## config.mk

```make
export PLATFORM = ihp-sg13g2
export DESIGN_NAME = dmem_arbiter
export DESIGN_NICKNAME = d
export VERILOG_FILES = /design/src/rtl/dmem_arb_pkg.sv /design/src/rtl/dmem_rr_pick.sv /design/src/rtl/dmem_arbiter.sv
export SDC_FILE = /design/constraint.sdc
export NUM_CORES = 1
export LEC_CHECK = 0
export CAP_MARGIN = 20
export CORE_ASPECT_RATIO = 1.5
export CORE_MARGIN = 20
export CORE_UTILIZATION = 40
export CTS_BUF_LIST = sg13g2_buf_2
export CTS_CLUSTER_SIZE = 7
export DETAILED_ROUTE_END_ITERATION = 16
export DONT_BUFFER_PORTS = 1
export PLACE_DENSITY_LB_ADDON = 0.1
export SYNTH_ARGS = -nofsm -noshare
export SYNTH_HDL_FRONTEND = slang
export SYNTH_SLANG_ARGS = --single-unit
```

## constraint.sdc

```tcl
create_clock -name clk -period 1.2 [get_ports clk]
set_clock_uncertainty 0.1 [all_clocks]
set_input_delay 0 -clock clk [delete_from_list [all_inputs] [get_ports clk]]
set_output_delay 0 -clock clk [all_outputs]
set_load 0.02 [all_outputs]
```

## src/rtl/dmem_arb_pkg.sv

```systemverilog
// rtl/dmem_arb_pkg.sv - shared types and constants for the data-memory arbiter
package dmem_arb_pkg;
   typedef enum logic [1:0] {
      IDLE   = 2'd0,
      ACCESS = 2'd1,
      DONE   = 2'd2
   } state_t;

   localparam logic REQ_CPU = 1'b0;
   localparam logic REQ_DBG = 1'b1;
endpackage

```

## src/rtl/dmem_rr_pick.sv

```systemverilog
// rtl/dmem_rr_pick.sv - two-input round-robin select with one-hot winner
module dmem_rr_pick
   import dmem_arb_pkg::*;
(
   input  logic [1:0] req,
   input  logic       rr,
   output logic [1:0] win
);

   always_comb begin
      win = 2'b00;
      if (req == 2'b11) begin
         win = (rr == REQ_DBG) ? 2'b10 : 2'b01;
      end else begin
         win = req;
      end
   end

endmodule

```

## src/rtl/dmem_arbiter.sv

```systemverilog
// rtl/dmem_arbiter.sv - round-robin arbiter sharing the data memory between CPU and debug port
module dmem_arbiter
   import dmem_arb_pkg::*;
#(
   parameter int DATA_W = 32,
   parameter int ADDR_W = 32,
   parameter int DEPTH  = 128
) (
   input  logic              clk,
   input  logic              rst_n,
   input  logic              r0_req,
   input  logic              r1_req,
   input  logic              r0_we,
   input  logic              r1_we,
   input  logic [ADDR_W-1:0] r0_addr,
   input  logic [ADDR_W-1:0] r1_addr,
   input  logic [DATA_W-1:0] r0_wdata,
   input  logic [DATA_W-1:0] r1_wdata,
   output logic              r0_gnt,
   output logic              r1_gnt,
   output logic              r0_done,
   output logic              r1_done,
   output logic              r0_err,
   output logic              r1_err,
   output logic [DATA_W-1:0] r0_rdata,
   output logic [DATA_W-1:0] r1_rdata,
   output logic              mem_read,
   output logic              memwrite,
   output logic [ADDR_W-1:0] mem_address,
   output logic [DATA_W-1:0] mem_writedata,
   input  logic [DATA_W-1:0] mem_readdata
);

   localparam logic [ADDR_W-1:0] L_DEPTH = ADDR_W'(DEPTH);

   state_t              r_state;
   state_t              w_next;
   logic                r_rr;
   logic                r_id;
   logic                r_we;
   logic [ADDR_W-1:0]   r_addr;
   logic                r_err;
   logic [DATA_W-1:0]   r_rdata0;
   logic [DATA_W-1:0]   r_rdata1;
   logic                r_mem_read;
   logic                r_memwrite;
   logic [ADDR_W-1:0]   r_mem_address;
   logic [DATA_W-1:0]   r_mem_writedata;

   logic [1:0]          w_win;
   logic [1:0]          w_gnt;
   logic [1:0]          w_done;
   logic [1:0]          w_err;
   logic                w_any;
   logic                w_sel;
   logic                w_we;
   logic [ADDR_W-1:0]   w_addr;
   logic [DATA_W-1:0]   w_wdata;
   logic                w_in_range;
   logic                w_lat_in_range;
   logic [DATA_W-1:0]   w_cap;

   dmem_rr_pick u_pick (
      .req ({r1_req, r0_req}),
      .rr  (r_rr),
      .win (w_win)
   );

   assign w_any          = r0_req | r1_req;
   assign w_sel          = w_win[REQ_DBG];
   assign w_we           = (w_sel == REQ_DBG) ? r1_we    : r0_we;
   assign w_addr         = (w_sel == REQ_DBG) ? r1_addr  : r0_addr;
   assign w_wdata        = (w_sel == REQ_DBG) ? r1_wdata : r0_wdata;
   assign w_in_range     = (w_addr < L_DEPTH);
   assign w_lat_in_range = (r_addr < L_DEPTH);
   assign w_cap          = (w_lat_in_range && !r_we) ? mem_readdata : '0;

   always_ff @(posedge clk or negedge rst_n) begin
      if (!rst_n) begin
         r_state <= IDLE;
      end else begin
         r_state <= w_next;
      end
   end

   always_comb begin
      w_next = r_state;
      w_gnt  = 2'b00;
      w_done = 2'b00;
      w_err  = 2'b00;
      case (r_state)
         IDLE: begin
            if (w_any) begin
               w_gnt  = w_win;
               w_next = ACCESS;
            end
         end
         ACCESS: w_next = DONE;
         DONE: begin
            w_done[r_id] = 1'b1;
            w_err[r_id]  = r_err;
            w_next       = IDLE;
         end
         default: w_next = IDLE;
      endcase
   end

   // Memory enables are registered on the grant edge so they cover exactly the ACCESS cycle.
   always_ff @(posedge clk or negedge rst_n) begin
      if (!rst_n) begin
         r_rr            <= REQ_CPU;
         r_id            <= REQ_CPU;
         r_we            <= 1'b0;
         r_addr          <= '0;
         r_err           <= 1'b0;
         r_rdata0        <= '0;
         r_rdata1        <= '0;
         r_mem_read      <= 1'b0;
         r_memwrite      <= 1'b0;
         r_mem_address   <= '0;
         r_mem_writedata <= '0;
      end else begin
         r_mem_read      <= 1'b0;
         r_memwrite      <= 1'b0;
         r_mem_address   <= '0;
         r_mem_writedata <= '0;
         case (r_state)
            IDLE: begin
               if (w_any) begin
                  r_id   <= w_sel;
                  r_we   <= w_we;
                  r_addr <= w_addr;
                  r_rr   <= ~w_sel;
                  if (w_in_range) begin
                     r_mem_read      <= ~w_we;
                     r_memwrite      <= w_we;
                     r_mem_address   <= w_addr;
                     r_mem_writedata <= w_wdata;
                  end
               end
            end
            ACCESS: begin
               r_err <= ~w_lat_in_range;
               if (r_id == REQ_DBG) begin
                  r_rdata1 <= w_cap;
               end else begin
                  r_rdata0 <= w_cap;
               end
            end
            default: ;
         endcase
      end
   end

   assign r0_gnt        = w_gnt[REQ_CPU];
   assign r1_gnt        = w_gnt[REQ_DBG];
   assign r0_done       = w_done[REQ_CPU];
   assign r1_done       = w_done[REQ_DBG];
   assign r0_err        = w_err[REQ_CPU];
   assign r1_err        = w_err[REQ_DBG];
   assign r0_rdata      = r_rdata0;
   assign r1_rdata      = r_rdata1;
   assign mem_read      = r_mem_read;
   assign memwrite      = r_memwrite;
   assign mem_address   = r_mem_address;
   assign mem_writedata = r_mem_writedata;

endmodule

```

## ihp-sg13g2_excerpts/config.mk

```make
# Excerpt of ihp-sg13g2/config.mk
# A value set with ?= is a default, which the design's own settings replace.
export DONT_USE_CELLS += \
sg13g2_lgcp_1 \
sg13g2_sighold \
sg13g2_slgcp_1 \
sg13g2_dfrbp_2
export IO_PLACER_V ?= Metal2
export IO_PLACER_H ?= Metal3
export MIN_ROUTING_LAYER    ?= Metal2
export MAX_ROUTING_LAYER    ?= Metal5
```

## ihp-sg13g2_excerpts/tech.lef

```lef
# Excerpt of ihp-sg13g2/lef/sg13g2_tech.lef
LAYER Metal2
  TYPE ROUTING ;
  DIRECTION VERTICAL ;
  PITCH 0.48 ;
  WIDTH 0.20 ;
END Metal2
LAYER Metal3
  TYPE ROUTING ;
  DIRECTION HORIZONTAL ;
  PITCH 0.42 ;
  WIDTH 0.20 ;
END Metal3
LAYER Metal4
  TYPE ROUTING ;
  DIRECTION VERTICAL ;
  PITCH 0.48 ;
  WIDTH 0.20 ;
END Metal4
LAYER Metal5
  TYPE ROUTING ;
  DIRECTION HORIZONTAL ;
  PITCH 0.42 ;
  WIDTH 0.20 ;
END Metal5
# Excerpt of ihp-sg13g2/lef/sg13g2_stdcell.lef
SITE CoreSite
  CLASS CORE ;
  SIZE 0.48 BY 3.78 ;
END CoreSite
```

## ihp-sg13g2_excerpts/setRC.tcl

```tcl
# Excerpt of ihp-sg13g2/setRC.tcl
# Resistance in kohm and capacitance in pF, per um of wire. Final timing uses extracted values instead.
set_layer_rc -layer Metal2 -resistance 2.53519E-03 -capacitance 1.69121E-04
set_layer_rc -layer Metal3 -resistance 1.54329E-03 -capacitance 1.82832E-04
set_layer_rc -layer Metal4 -resistance 6.31424E-04 -capacitance 1.66454E-04
set_layer_rc -layer Metal5 -resistance 6.84051E-04 -capacitance 8.57431E-05
set_wire_rc -signal -resistance 2.07259E-03 -capacitance 1.73072E-04
set_wire_rc -clock -resistance 2.48603E-03 -capacitance 1.44812E-04
```

## ihp-sg13g2_excerpts/cells.lib

```liberty
/* An excerpt, not the whole library; the values are those that the flow read. Cells: for some kinds
   of gate, the type with the most total area after synthesis (run 1). It also covers part of the
   worst setup path after synthesis (run 1). Some of that path's arcs have their delay table, in
   full. Where several tables fit an arc's edges, the slowest sets its delay; tables that set no
   delay on this path are left out. Other cells, attributes and tables are omitted. */
/* ihp-sg13g2/lib/sg13g2_stdcell_typ_1p20V_25C.lib */
library (sg13g2_stdcell_typ_1p20V_25C) {
  delay_model : table_lookup;
  capacitive_load_unit (1,pf);
  leakage_power_unit : "1pW";
  time_unit : "1ns";
  voltage_unit : "1V";
  input_threshold_pct_fall : 50;
  input_threshold_pct_rise : 50;
  nom_temperature : 25;
  nom_voltage : 1.2;
  output_threshold_pct_fall : 50;
  output_threshold_pct_rise : 50;
  slew_lower_threshold_pct_fall : 20;
  slew_lower_threshold_pct_rise : 20;
  slew_upper_threshold_pct_fall : 80;
  slew_upper_threshold_pct_rise : 80;
  operating_conditions (sg13g2_stdcell_typ_1p20V_25C) {
    process : 1;
    temperature : 25;
    voltage : 1.2;
  }
  lu_table_template (TIMING_DELAY_7x7ds1) {
    variable_1 : input_net_transition;
    variable_2 : total_output_net_capacitance;
  }
  cell (sg13g2_a21o_1) {
    area : 12.7008;
    pin (X) {
      direction : "output";
      function : "((A1*A2)+B1)";
      timing () {
        related_pin : "B1";
        timing_sense : positive_unate;
        timing_type : combinational;
        when : "(A1 * !A2)";
        cell_rise (TIMING_DELAY_7x7ds1) {
          index_1 ("0.0186, 0.0966, 0.174, 0.3294, 0.6408, 1.263, 2.5074");
          index_2 ("0.001, 0.0234, 0.039, 0.0648, 0.108, 0.18, 0.3");
          values ( \
            "0.0528939, 0.119182, 0.162454, 0.234033, 0.353477, 0.552233, 0.883901", \
            "0.0869486, 0.154797, 0.198204, 0.269648, 0.389098, 0.588219, 0.919637", \
            "0.1082, 0.178382, 0.221807, 0.293328, 0.412742, 0.611809, 0.94361", \
            "0.137853, 0.21279, 0.256154, 0.327663, 0.447181, 0.64617, 0.977618", \
            "0.178423, 0.263195, 0.306937, 0.377996, 0.497731, 0.696729, 1.02797", \
            "0.22932, 0.331993, 0.376173, 0.446838, 0.56613, 0.765371, 1.09687", \
            "0.294517, 0.42102, 0.470715, 0.5439, 0.663556, 0.86313, 1.19448" \
          );
        }
      }
    }
    pin (A1) {
      direction : "input";
      capacitance : 0.00271758;
    }
    pin (A2) {
      direction : "input";
      capacitance : 0.00280734;
    }
    pin (B1) {
      direction : "input";
      capacitance : 0.00263163;
    }
  }
  cell (sg13g2_buf_1) {
    area : 7.2576;
    pin (X) {
      direction : "output";
      function : "A";
      timing () {
        related_pin : "A";
        timing_sense : positive_unate;
        timing_type : combinational;
        cell_fall (TIMING_DELAY_7x7ds1) {
          index_1 ("0.0186, 0.0966, 0.174, 0.3294, 0.6408, 1.263, 2.5074");
          index_2 ("0.001, 0.0234, 0.039, 0.0648, 0.108, 0.18, 0.3");
          values ( \
            "0.0526983, 0.107891, 0.142774, 0.200168, 0.296146, 0.455843, 0.722237", \
            "0.0854813, 0.142136, 0.177085, 0.234525, 0.330515, 0.491617, 0.756459", \
            "0.105421, 0.163464, 0.198522, 0.256115, 0.352066, 0.511884, 0.778005", \
            "0.132725, 0.194589, 0.229552, 0.287209, 0.383192, 0.54323, 0.809102", \
            "0.16867, 0.237272, 0.27227, 0.32979, 0.425438, 0.585066, 0.851331", \
            "0.212305, 0.292907, 0.329177, 0.387075, 0.482603, 0.641712, 0.908017", \
            "0.262584, 0.362418, 0.402889, 0.463657, 0.559591, 0.719389, 0.985341" \
          );
        }
      }
    }
    pin (A) {
      direction : "input";
      capacitance : 0.00226339;
    }
  }
  cell (sg13g2_dfrbpq_1) {
    area : 48.9888;
    cell_leakage_power : 510.516;
    pin (Q) {
      direction : "output";
      function : "IQ";
    }
    pin (CLK) {
      direction : "input";
      capacitance : 0.00276968;
    }
    pin (D) {
      direction : "input";
      capacitance : 0.00141962;
    }
    pin (RESET_B) {
      direction : "input";
      capacitance : 0.00508666;
    }
    ff (IQ,IQN) {
      clear : "RESET_B'";
      clocked_on : "CLK";
      next_state : "D";
    }
  }
  cell (sg13g2_mux2_1) {
    area : 18.144;
    cell_leakage_power : 246.339;
    pin (X) {
      direction : "output";
      function : "(!S*A0)+(S*A1)";
    }
    pin (A0) {
      direction : "input";
      capacitance : 0.00278055;
    }
    pin (A1) {
      direction : "input";
      capacitance : 0.00288461;
    }
    pin (S) {
      direction : "input";
      capacitance : 0.00505031;
    }
  }
  cell (sg13g2_nand2_1) {
    area : 7.2576;
    cell_leakage_power : 81.2456;
    pin (Y) {
      direction : "output";
      function : "!(A*B)";
    }
    pin (A) {
      direction : "input";
      capacitance : 0.00288593;
    }
    pin (B) {
      direction : "input";
      capacitance : 0.00297812;
    }
  }
  cell (sg13g2_nor3_1) {
    area : 9.072;
    pin (Y) {
      direction : "output";
      function : "!(A+B+C)";
      timing () {
        related_pin : "C";
        timing_sense : negative_unate;
        timing_type : combinational;
        cell_rise (TIMING_DELAY_7x7ds1) {
          index_1 ("0.0186, 0.0966, 0.174, 0.3294, 0.6408, 1.263, 2.5074");
          index_2 ("0.001, 0.0234, 0.039, 0.0648, 0.108, 0.18, 0.3");
          values ( \
            "0.05497, 0.255903, 0.392517, 0.618077, 0.995398, 1.62475, 2.67217", \
            "0.079928, 0.28532, 0.42247, 0.648649, 1.02742, 1.6559, 2.70405", \
            "0.0963977, 0.315647, 0.452484, 0.678887, 1.0568, 1.68655, 2.73439", \
            "0.11943, 0.375461, 0.516709, 0.74326, 1.12112, 1.75048, 2.79877", \
            "0.152682, 0.473243, 0.633798, 0.873176, 1.25466, 1.88333, 2.93113", \
            "0.200094, 0.611651, 0.809913, 1.09075, 1.50509, 2.14683, 3.19143", \
            "0.268871, 0.802406, 1.05985, 1.41127, 1.91209, 2.6306, 3.7215" \
          );
        }
      }
    }
    pin (A) {
      direction : "input";
      capacitance : 0.00301098;
    }
    pin (B) {
      direction : "input";
      capacitance : 0.00302226;
    }
    pin (C) {
      direction : "input";
      capacitance : 0.00289876;
    }
  }
  cell (sg13g2_o21ai_1) {
    area : 9.072;
    cell_leakage_power : 126.64;
    pin (Y) {
      direction : "output";
      function : "!((A1+A2)*B1)";
    }
    pin (A1) {
      direction : "input";
      capacitance : 0.00337155;
    }
    pin (A2) {
      direction : "input";
      capacitance : 0.0033406;
    }
    pin (B1) {
      direction : "input";
      capacitance : 0.00320963;
    }
  }
}
```

# Use of the excerpt's cells after synthesis (run 1)
[synth_cells_by_type]
columns = ["lib_cell", "count", "total_area_um2"]
rows = [
  ["dfrbpq_1", 136, 6662.5],
  ["nand2_1", 134, 972.5],
  ["mux2_1", 49, 889.1],
  ["o21ai_1", 67, 607.8],
  ["buf_1", 64, 464.5],
  ["nor3_1", 6, 54.4],
  ["a21o_1", 1, 12.7],
  ["other types (23)", 204, 2344.1],
  ["total", 661, 12007.6],
]

# Cell delays on the worst setup path before layout (run 1)
# OpenSTA, ideal clock, no wires.
[synth_path_start]
path_type = "register to register"
launch_clock_arrival_ns = 0.0000
[synth_path_arcs]
columns = ["lib_cell", "pins", "edge_in_out", "in_slew_ns", "load_pF", "cell_delay_ns", "out_arrival_ns"]
rows = [
  ["dfrbpq_1", "CLK -> Q", "rise -> rise", 0.0000, 0.0109, 0.1761, 0.1761],
  ["nand2b_1", "A_N -> Y", "rise -> rise", 0.0551, 0.0144, 0.1070, 0.2831],
  ["nand2_1", "B -> Y", "rise -> fall", 0.0709, 0.0026, 0.0587, 0.3418],
  ["buf_2", "A -> X", "fall -> fall", 0.0429, 0.0155, 0.0919, 0.4337],
  ["buf_1", "A -> X", "fall -> fall", 0.0373, 0.0458, 0.1661, 0.5998],
  ["nor3_1", "C -> Y", "fall -> rise", 0.1467, 0.0227, 0.2982, 0.8980],
  ["a21o_1", "B1 -> X", "rise -> rise", 0.3195, 0.0014, 0.1373, 1.0353],
]
[synth_capture]
t_arrival_ns = 1.0353
required_time_ns = 0.9798
setup_slack_ns = -0.0555

==> results of run 1 <==
-- area by class of cell --
| type | count | area share, % |
|---|---|---|
| clock inverter | 8 | 0.242 |
| clock buffer | 49 | 2.47 |
| inverter | 7 | 0.222 |
| timing repair buffer | 387 | 33.9 |
| multi-input combinational | 423 | 25.1 |
| sequential | 136 | 37.1 |
| tie | 25 | 1.01 |
-- flip-flops by register name, summed over array words and instances (netlist names), 2 cells and up --
name	flops
r_addr	25
mem_address	7
r1_rdata	32
mem_writedata	32
r_state	2
r0_rdata	32
-- routing by layer --
layer | GRT usage [%] | vias to the layer above
Metal3 | 15.9 | 321
Metal4 | 0.532 | 2
Metal1 | - | 3169
Metal5 | 0 | -
Metal2 | 26.3 | 3166
-- cell usage after synthesis --
| library cell | n |
|---|---|
| nand3b_1 | 1 |
| and4_1 | 1 |
| a221oi_1 | 41 |
| and2_1 | 5 |
| nand2b_1 | 2 |
| nor4_2 | 1 |
| or4_1 | 3 |
| buf_2 | 18 |
| nor4_1 | 10 |
| mux2_1 | 49 |
| tielo | 1 |
| a21oi_1 | 2 |
| and3_1 | 2 |
| a21o_1 | 1 |
| nor3_1 | 6 |
| buf_1 | 64 |
| inv_1 | 6 |
| nor2b_1 | 4 |
| nand4_1 | 44 |
| nand2_1 | 134 |
| nor2_1 | 4 |
| buf_8 | 8 |
| buf_4 | 4 |
| a22oi_1 | 2 |
| dfrbpq_1 | 136 |
| inv_2 | 1 |
| or3_1 | 2 |
| nand3_1 | 41 |
| o21ai_1 | 67 |
| mux2_2 | 1 |
-- worst min path at each step --
stage | slack (ns) | cells after the start | start | to
after floorplan | -0.003 | 0 | rst_n | mem_address[0]
after global placement | 0.007 | 2 | mem_readdata[6] | r1_rdata[6]
after detailed placement | 0.009 | 2 | mem_readdata[7] | r1_rdata[7]
after CTS | -0.42 | 2 | r0_req | r_rr
after global routing | -0.47 | 0 | rst_n | mem_address[5]
final | -0.42 | 0 | rst_n | mem_writedata[27]
-- power by group through the flow --
| stage | clock, mW | combinational, mW | sequential [mW] |
|---|---|---|---|
| 2_1_floorplan | 0 | 1.47 | 7.16 |
| 3_3_place_gp | 0 | 2.29 | 7.25 |
| 3_5_place_dp | 0 | 2.31 | 7.25 |
| 4_1_cts | 2.04 | 2.81 | 7.17 |
| 5_1_grt | 2.25 | 3.41 | 7.22 |
| 6_report | 1.99 | 3.17 | 7.18 |
-- critical path, delay by kind of cell (launching register included) --
family / cells / cell delay [ns]
compound gates: 1 / 0.21
buf+inv: 4 / 0.33
flops: 1 / 0.20
simple gates: 3 / 0.36
-- through the flow --
stage | hold slack [ns] | std cells
floorplan | -0.00299 | 685
global placement | 0.00744 | 744
detailed placement | 0.00911 | 744
CTS | -0.416 | 993
global route | -0.470 | 1035
finish | -0.416 | 1035
-- cells by family (layout without fill, tap and decap cells) --
group / Yosys count / count (layout) / synth area share, %
and+or+nand+nor: 260 / 260 / 18.8
other: 1 / 25 / 0.0604
AOI/OAI and AO/OA: 113 / 113 / 10.5
buffers and inverters: 101 / 451 / 7.62
muxes: 50 / 50 / 7.57
DFF: 136 / 136 / 55.5
-- repair_timing --
item                                    in CTS  in global routing
hold buffers                               166                 22
endpoints found under the setup margin     135                139
resized for setup                           81                 45
pin swaps                                  126                 40
setup buffers                               31                 35
endpoints found under the hold margin      270                208
==> metrics.md, run 1 <==
| Metric | Value |
|---|---|
| Area of the die | `45800 sq um` |
| CP arrival | `1.52 ns` |
| Post-Syn Instances | `661` |
| Yosys warns | `1` |
| Maxcap violations | `0` |
| Placed cell areas | `13000 sq um` |
| CTS H-tree lvls | `5` |
| Crit-path slowest cell | `a221oi_1` |
| Distinct cells, synth | `30` |
| Hold Slack | `-0.416 ns` |
| Final Critical Period | `1.39 ns` |
| Initial antenna violation count | `0` |
| Fillers | `1389` |
| Reg2reg start | `r_rr` |
| Power share of the clock group | `16.1%` |
| Finished Cell Area | `18000 sq um` |
| NetSw | `2.82 mW` |
| Final ANT Viol Nets | `0` |
| Area leader, netlist | `dfrbpq_1` |
| Power Density | `687 nW/um^2` |
| Worst vdd ir | `11.9 mV` |
| I/O Pins | `302` |
| Num rows | `55` |
| Final period utilization | `115%` |
| Max FO, Critical Path | `7` |
| Tot Pwr | `12.4 mW` |
| Antenna Cells | `0` |
| Slowest stage delay, CP | `0.21 ns` |
| Worst Setup EP | `mem_writedata[4]` |
| WL Metal3 | `16.5 mm` |
| Seq pwr share | `58.2%` |
| Initial core utilization | `40.9%` |
| Total CTS buffers | `49` |
| Global route total overflow | `0` |
| CTS root buf | `buf_2` |
| Drt wl/cell | `36.4 um` |
| P&R area growth vs syn | `49.7%` |
| Critical path capture point type | `flop` |
| TAP cells | `0` |
| Drt first pass iters | `5` |
| F_max | `722 MHz` |
| Worst-path clk slew | `0.07 ns` |
| Vias in the first global route | `6489` |
| CP dominant cell by count | `buf_8` |
| Routed wl Metal4 | `2.27 mm` |
| R2R setup slack | `-0.19 ns` |
| CTS tree | `done` |
| Final setup violation count | `105` |
| Critical path startpoint | `r_rr` |
| Die Y | `252 um` |
| Startpoint types | `flop` |
| Seq cells post-synth | `136` |
| Post-synthesis sequential area ratio | `55.5%` |
| 1st-iter DRT viols | `483` |
| Slew HR | `90.1%` |
| Place WS | `-0.168 ns` |
| Share of post-route cells with drive strength above 1 | `16.6%` |
| Area contributors post-synth | `dfrbpq_1, nand2_1, mux2_1, o21ai_1, a221oi_1` |
| Commonest non-fill, non-tap cell in the layout | `dlygate4sd3_1` |
| Core area | `29300 sq um` |
| R2R depth | `8` |
| Wl on Metal2 | `19.0 mm` |
| Reg-to-Reg End | `mem_writedata[4]` |
| Core Util, Final | `61.3%` |
| Status | `finished with violations` |
| Vias per inst | `6.43` |
| Mean Syn Cell Area | `18.2 sq um` |
| Most frequent cells in the layout | `dlygate4sd3_1, dfrbpq_1, nand2_1` |
| Worst min path class | `in2async` |
| Critical path class | `reg2reg` |
| Global Route Usage Sum | `10.4%` |
| Area of the multi-input gates | `4510 sq um` |
| Register area | `6670 sq um` |
| First-pass GRT wire length | `53.1 mm` |
| Critical Path RT | `1.33 ns` |
| Sw frac | `22.8%` |
| WL final | `37.7 mm` |
| Fin Setup TNS | `-10.67 ns` |
| Failing checks | `negative hold slack, max-fanout violations, negative setup slack` |
| Die W | `181 um` |
| DR top layer | `Metal5` |
| Largest net degree at the start of global routing | `137` |
| Nets@finish | `1195` |
| Worst skew pair latency | `0.41 ns` |
| Gpl congestion | `0.641` |
| Slew Limit Fails | `0` |
| Post-synth top area share | `55.5%` |
| Leakage | `885 nW` |
| RSZ-0062 raised after global routing | `yes` |
| Crit-path cells | `nand2b_2, buf_2, and4_1, buf_8, buf_16, buf_8, nand3_1, a221oi_1` |
| Tightest Pin Transition | `0.249 ns` |
| Port Buffer Count | `0` |
| CTS Sinks | `136` |
| Combinational power share | `25.7%` |
| CTS max path bufs | `3` |
| Post-Syn Area | `12000 sq um` |
| Final WS setup | `-0.185 ns` |
| Cell Int Power | `9.54 mW` |
| DRC viols | `0` |
| Pins over their fanout limit | `1` |
| Vias | `6658` |
| Count of final hold-check violations | `207` |
| HPWL after DPL | `25.6 mm` |
(Power assumes the default switching activity.)
==> inputs of run 2 (changes only) <==
--- a/config.mk
+++ b/config.mk
@@ -14,6 +14,7 @@
 export DETAILED_ROUTE_END_ITERATION = 16
 export DONT_BUFFER_PORTS = 1
 export PLACE_DENSITY_LB_ADDON = 0.1
+export SKIP_LAST_GASP = 1
 export SYNTH_ARGS = -nofsm -noshare
 export SYNTH_HDL_FRONTEND = slang
 export SYNTH_SLANG_ARGS = --single-unit
==> run 2 against run 1 <==
  * The flow still finishes with violations (negative hold slack, max-fanout violations, negative setup slack)
  * Cell count unchanged
  * Utilization shrank 0.12 points
  * Via count fell by 0.33%
  * Sequential power hardly changed
  * Die area is the same
  * Non-clock buffer count did not move
  * Setup slack is essentially flat
  * Register-to-register slack barely moved
  * Critical path depth did not move
  * Combinational power barely moved
  * Cell area fell by 0.19%
  * Sequential cell count did not move
  * Critical endpoint unchanged
==> metrics.md, run 2 (synthesis gave the netlist of run 1 again) <==
| Metric | Value |
|---|---|
| CTS H-tree lvls | `5 (unchanged)` |
| Power Density | `688 nW/um^2 (about the same)` |
| WL Metal3 | `16.3 mm (-0.97%)` |
| Tightest Pin Transition | `0.263 ns (+0.0144 ns)` |
| Max FO, Critical Path | `7 (unchanged)` |
| R2R depth | `8 (unchanged)` |
| Fillers | `1389 (unchanged)` |
| Vias per inst | `6.41 (-0.33%)` |
| Worst skew pair latency | `0.42 ns (about the same)` |
| Most frequent cells in the layout | `dlygate4sd3_1, dfrbpq_1, nand2_1` |
| CTS root buf | `buf_2` |
| Placed cell count | `744 (unchanged)` |
| Slew HR | `89.5% (-0.58 points)` |
| Port Buffer Count | `0 (unchanged)` |
| Initial antenna violation count | `0 (unchanged)` |
| Num rows | `55 (unchanged)` |
| Status | `finished with violations` |
| Final WS setup | `-0.186 ns (-0.000441 ns)` |
| CTS tree | `done` |
| R2R setup slack | `-0.19 ns (about the same)` |
| Largest net degree at the start of global routing | `137 (unchanged)` |
| Share of post-route cells with drive strength above 1 | `16.4% (-0.19 points)` |
| Critical Path RT | `1.34 ns (about the same)` |
| Commonest non-fill, non-tap cell in the layout | `dlygate4sd3_1` |
| Final ANT Viol Nets | `0 (unchanged)` |
| Pins over their fanout limit | `1 (unchanged)` |
| Vias | `6636 (-0.33%)` |
| Maxcap violations | `0 (unchanged)` |
| CP dominant cell by count | `buf_8` |
| WL final | `37.7 mm (about the same)` |
| F_max | `722 MHz (about the same)` |
| Hold Slack | `-0.416 ns (-0.000111 ns)` |
| Reg-to-Reg End | `mem_writedata[4]` |
| P&R area growth vs syn | `49.4%` |
| Worst-path clk slew | `0.08 ns (about the same)` |
| Final Critical Period | `1.39 ns (+0.000441 ns)` |
| Final period utilization | `115% (about the same)` |
| Slew Limit Fails | `0 (unchanged)` |
| Area of the die | `45800 sq um (unchanged)` |
| Drt first pass iters | `5 (unchanged)` |
| CTS max path bufs | `3 (unchanged)` |
| DRC viols | `0 (unchanged)` |
| CP arrival | `1.52 ns (about the same)` |
| Vias in the first global route | `6499 (+0.15%)` |
| Final std cells w/o fill | `1035 (unchanged)` |
| Nets@finish | `1195 (unchanged)` |
| Final setup violation count | `105 (unchanged)` |
| CTS Sinks | `136 (unchanged)` |
| Worst vdd ir | `11.9 mV (about the same)` |
| Count of final hold-check violations | `207 (unchanged)` |
| Global route total overflow | `0 (unchanged)` |
| Critical path capture point type | `flop` |
| Drt wl/cell | `36.4 um (about the same)` |
| HPWL after DPL | `25.6 mm (unchanged)` |
| Place WS | `-0.168 ns (unchanged)` |
| Failing checks | `negative hold slack, max-fanout violations, negative setup slack` |
| First-pass GRT wire length | `53.2 mm (about the same)` |
| Die Y | `252 um (unchanged)` |
| Leakage | `887 nW (+0.19%)` |
| RSZ-0062 raised after global routing | `yes` |
| Antenna Cells | `0 (unchanged)` |
| Wl on Metal2 | `18.9 mm (-0.42%)` |
| TAP cells | `0 (unchanged)` |
| Gpl congestion | `0.641 (unchanged)` |
| Die W | `181 um (unchanged)` |
| Initial core utilization | `40.9% (unchanged)` |
| Total CTS buffers | `49 (unchanged)` |
| I/O Pins | `302 (unchanged)` |
| Worst min path class | `in2async` |
| Crit-path slowest cell | `a221oi_1` |
| Startpoint types | `flop` |
| Slowest stage delay, CP | `0.21 ns (about the same)` |
| Critical path class | `reg2reg` |
| Core area | `29300 sq um (unchanged)` |
| Global Route Usage Sum | `10.4% (about the same)` |
| Crit-path cells | `nand2b_2, buf_2, and4_1, buf_8, buf_16, buf_8, nand3_1, a221oi_1` |
| Reg2reg start | `r_rr` |
| 1st-iter DRT viols | `401 (-17%)` |
| Routed wl Metal4 | `2.45 mm (+8.1%)` |
-- run 2: cell count changes in the layout (fill, tap and decap cells not counted) --
cell / previous run / this run
buf_16: 17 / 16
buf_2: 74 / 72
buf_1: 99 / 101
buf_4: 7 / 8
-- run 2: power by group --
| group | switching (mW) | total [mW] | internal [mW] |
|---|---|---|---|
| clock | 1.17 | 2.00 | 0.823 |
| sequential | 0.286 | 7.18 | 6.90 |
| combinational | 1.35 | 3.16 | 1.80 |
| total | 2.81 | 12.3 | 9.52 |
-- run 2: layout make-up --
class / instances / area [sq um] / area share [%]
multi-input combinational: 423 / 4510 / 25.1
clock buffer: 49 / 445 / 2.48
sequential: 136 / 6670 / 37.2
inverter: 7 / 39.9 / 0.222
tie: 25 / 181 / 1.01
clock inverter: 8 / 43.5 / 0.243
timing repair buffer: 387 / 6060 / 33.8
-- run 2: metal layers --
metal	vias up	share of wire [%]	GRT usage [%]
Metal5	-	0.23	0
Metal4	8	6.5	0.512
Metal3	325	43	15.9
Metal2	3131	50	26.3
Metal1	3172	-	-
-- run 2: critical path: cells and delay by family (launching register included) --
family | cells | cell delay (ns)
AO/OA/AOI/OAI | 1 | 0.21
buffers and inverters | 4 | 0.32
flip-flops | 1 | 0.20
AND/OR/NAND/NOR | 3 | 0.37
-- run 2: worst max-delay path by stage --
stage          slack [ns]        from                 to
2_1_floorplan       0.004  r_addr[20]       r0_rdata[10]
5_1_grt             -0.28        r_rr  mem_writedata[29]
4_1_cts             -0.15        r_rr             r1_gnt
3_3_place_gp        -0.13  r_addr[24]        r1_rdata[4]
3_5_place_dp        -0.17  r_addr[24]       r0_rdata[29]
6_report            -0.19        r_rr   mem_writedata[4]
-- run 2: what timing repair did --
| action | in CTS | in global routing |
|---|---|---|
| pin swaps | 123 | 40 |
| endpoints found under the setup margin | 135 | 139 |
| hold endpoints to repair | 270 | 208 |
| hold buffers | 166 | 22 |
| gates resized for setup | 80 | 42 |
| setup buffers | 31 | 35 |
-- run 2: metrics by stage --
stage                     power [mW]  cell area (sq um)  hold slack, ns  util (%)  setup TNS, ns
after floorplan                 8.63              12200        -0.00299         -              0
after global placement          9.54              13000         0.00744      44.2         -10.82
after detailed placement        9.57              13000         0.00911      44.2         -13.12
after CTS                       12.0              17100          -0.416      58.5         -10.48
after global routing            12.9              17900          -0.470      61.2         -20.03
final                           12.3              17900          -0.416      61.2         -11.09
==> inputs of run 3 (changes only) <==
--- a/config.mk
+++ b/config.mk
@@ -9,7 +9,7 @@
 export CORE_ASPECT_RATIO = 1.5
 export CORE_MARGIN = 20
 export CORE_UTILIZATION = 40
-export CTS_BUF_LIST = sg13g2_buf_2
+export CTS_BUF_LIST = sg13g2_buf_8 sg13g2_buf_16
 export CTS_CLUSTER_SIZE = 7
 export DETAILED_ROUTE_END_ITERATION = 16
 export DONT_BUFFER_PORTS = 1
==> constraint.sdc (replaced) <==
create_clock -name clk -period 1.2 [get_ports clk]
set_clock_uncertainty 0.1 [all_clocks]
set_input_delay 0.06 -clock clk [delete_from_list [all_inputs] [get_ports clk]]
set_output_delay 0.06 -clock clk [all_outputs]
set_load 0.02 [all_outputs]
==> run 3 against run 2 <==
  * The run still ends with negative hold slack, max-fanout violations, negative setup slack unresolved
  * First-iteration DRC count up 2.2%
  * Sequential share of layout area down 0.98 points
  * Total power up 31%
  * Global-route usage up 0.27 points
==> metrics.md, run 3 (synthesis gave the netlist of run 1 again) <==
| Metric | Value |
|---|---|
| Share of post-route cells with drive strength above 1 | `18.3% (+1.9 points)` |
| Critical path capture point type | `flop` |
| Vias in the first global route | `6608 (+1.7%)` |
| Wl on Metal2 | `19.1 mm (+1.3%)` |
| Global Route Usage Sum | `10.7% (+0.27 points)` |
| Vias | `6639 (+0.045%)` |
| CTS root buf | `buf_8` |
| Initial core utilization | `40.9% (unchanged)` |
| Tightest Pin Transition | `0.211 ns (-0.0524 ns)` |
| Count of final hold-check violations | `136 (-34%)` |
| P&R area growth vs syn | `53.4%` |
| Power Density | `874 nW/um^2 (+27%)` |
| CTS H-tree lvls | `5 (unchanged)` |
| Failing checks | `negative hold slack, max-fanout violations, negative setup slack` |
| Largest net degree at the start of global routing | `137 (unchanged)` |
| Critical path startpoint | `r_addr[12]` |
| Num rows | `55 (unchanged)` |
| CTS Sinks | `136 (unchanged)` |
| Area of the die | `45800 sq um (unchanged)` |
| Leakage | `877 nW (-1.1%)` |
| Tot Pwr | `16.1 mW (+31%)` |
| Nets@finish | `1159 (-3.0%)` |
| DRC viols | `0 (unchanged)` |
| Gpl congestion | `0.631 (-1.5%)` |
| Die W | `181 um (unchanged)` |
| Total CTS buffers | `49 (unchanged)` |
| Die Y | `252 um (unchanged)` |
| Finished Cell Area | `18400 sq um (+2.7%)` |
| Slew HR | `91.6% (+2.1 points)` |
| CTS tree | `done` |
| Final WS setup | `-0.115 ns (+0.0703 ns)` |
| Final Critical Period | `1.32 ns (-0.0703 ns)` |
| Routed wl Metal4 | `2.19 mm (-11%)` |
| Final setup violation count | `100 (-4.8%)` |
| Worst min path class | `in2async` |
| Hold Slack | `-0.307 ns (+0.109 ns)` |
| Final std cells w/o fill | `999 (-3.5%)` |
| Worst skew pair latency | `0.36 ns (-0.06 ns)` |
| Drt wl/cell | `38.1 um (+4.7%)` |
| Maxcap violations | `0 (unchanged)` |
| CTS max path bufs | `3 (unchanged)` |
| Status | `finished with violations` |
| WL Metal3 | `16.7 mm (+2.4%)` |
| TAP cells | `0 (unchanged)` |
| Core area | `29300 sq um (unchanged)` |
| 1st-iter DRT viols | `410 (+2.2%)` |
| CP arrival | `1.46 ns (-0.06 ns)` |
| HPWL after DPL | `25.7 mm (+0.68%)` |
| Pins over their fanout limit | `1 (unchanged)` |
| Initial antenna violation count | `0 (unchanged)` |
| WL final | `38.1 mm (+1.0%)` |
| Critical Path RT | `1.34 ns (about the same)` |
| Drt first pass iters | `4 (-1)` |
| Slew Limit Fails | `0 (unchanged)` |
| Antenna Cells | `0 (unchanged)` |
| Critical path class | `reg2reg` |
| Vias per inst | `6.65 (+3.7%)` |
| Startpoint types | `flop` |
| RSZ-0062 raised after global routing | `yes` |
| Port Buffer Count | `0 (unchanged)` |
| First-pass GRT wire length | `54.0 mm (+1.6%)` |
| Reg2reg start | `r_addr[12]` |
| I/O Pins | `302 (unchanged)` |
| Global route total overflow | `0 (unchanged)` |
| Max FO, Critical Path | `2 (-5)` |
| Placed cell count | `742 (-0.27%)` |
| Fillers | `1349 (-2.9%)` |
| Placed cell areas | `13000 sq um (+0.11%)` |
| Worst-path clk slew | `0.03 ns (-0.05 ns)` |
| Worst vdd ir | `18.6 mV (+56%)` |
| Commonest non-fill, non-tap cell in the layout | `dlygate4sd3_1` |
| Most frequent cells in the layout | `dlygate4sd3_1, dfrbpq_1, nand2_1` |
| F_max | `760 MHz (+5.3%)` |
| Final ANT Viol Nets | `0 (unchanged)` |
| Final period utilization | `110% (-5.9 points)` |
## run 3: cell types whose count changed in the layout (fill, tap and decap cells not counted), sizes merged
cell / delta
dlygate4sd3: -28
buf: -14
dlygate4sd2: +6
## run 3: what timing repair did
| action | 4_1_cts | 5_1_grt |
|---|---|---|
| gates resized for setup | 32 | 84 |
| setup endpoints to repair | 134 | 137 |
| endpoints found under the hold margin | 269 | 128 |
| hold buffers | 161 | 5 |
| setup buffers | 17 | 18 |
| pin swaps | 37 | 60 |
## run 3: area by class of cell
type / count / area, sq um / share of cell area, %
clock buffers: 49 / 1500 / 8.17
clock inverters: 8 / 43.5 / 0.236
inverters: 7 / 39.9 / 0.217
multi-input cells: 423 / 4580 / 24.9
flip-flops and latches: 136 / 6670 / 36.2
tie cells: 25 / 181 / 0.985
repair buffers: 351 / 5400 / 29.3
## run 3: metrics by stage
| step | hold slack (ns) | setup TNS [ns] | setup slack [ns] | utilization, % |
|---|---|---|---|---|
| floorplan | 0.0570 | 0 | 0.00378 | - |
| global placement | 0.0678 | -10.18 | -0.162 | 44.3 |
| detailed placement | 0.0691 | -13.24 | -0.170 | 44.3 |
| CTS | -0.318 | -4.68 | -0.0758 | 59.8 |
| global route | -0.345 | -10.77 | -0.175 | 62.8 |
| finish | -0.307 | -6.60 | -0.115 | 62.8 |
## run 3: critical path, stage by stage (launching register included)
cell	delay, ns
dfrbpq_1	0.18
nor4_2	0.15
nand3_1	0.14
buf_1	0.10
buf_1	0.06
buf_1	0.06
buf_1	0.07
buf_1	0.07
buf_1	0.06
buf_1	0.06
o21ai_1	0.09
o21ai_1	0.05
## run 3: power breakdown
part | internal [mW] | switching [mW]
logic | 1.83 | 1.35
clock network | 3.97 | 1.71
registers | 6.95 | 0.295
## run 3: final timing paths
kind,endpoint,slack [ns],cells after the start
max,r_err,-0.12,11
min,mem_address[5],-0.31,0
max reg2reg,r_err,-0.12,11
min reg2reg,r_addr[11],0.21,2
max in group asynchronous,r_addr[10],1.16,0
min in group clk,r_addr[19],0.05,3
## run 3: per-layer routing
layer | global-route usage, % | up-vias | share of wire [%]
Metal1 | - | 3118 | -
Metal2 | 26.5 | 3184 | 50
Metal3 | 16.4 | 328 | 44
Metal4 | 0.899 | 9 | 5.7
Metal5 | 0 | - | 0.23
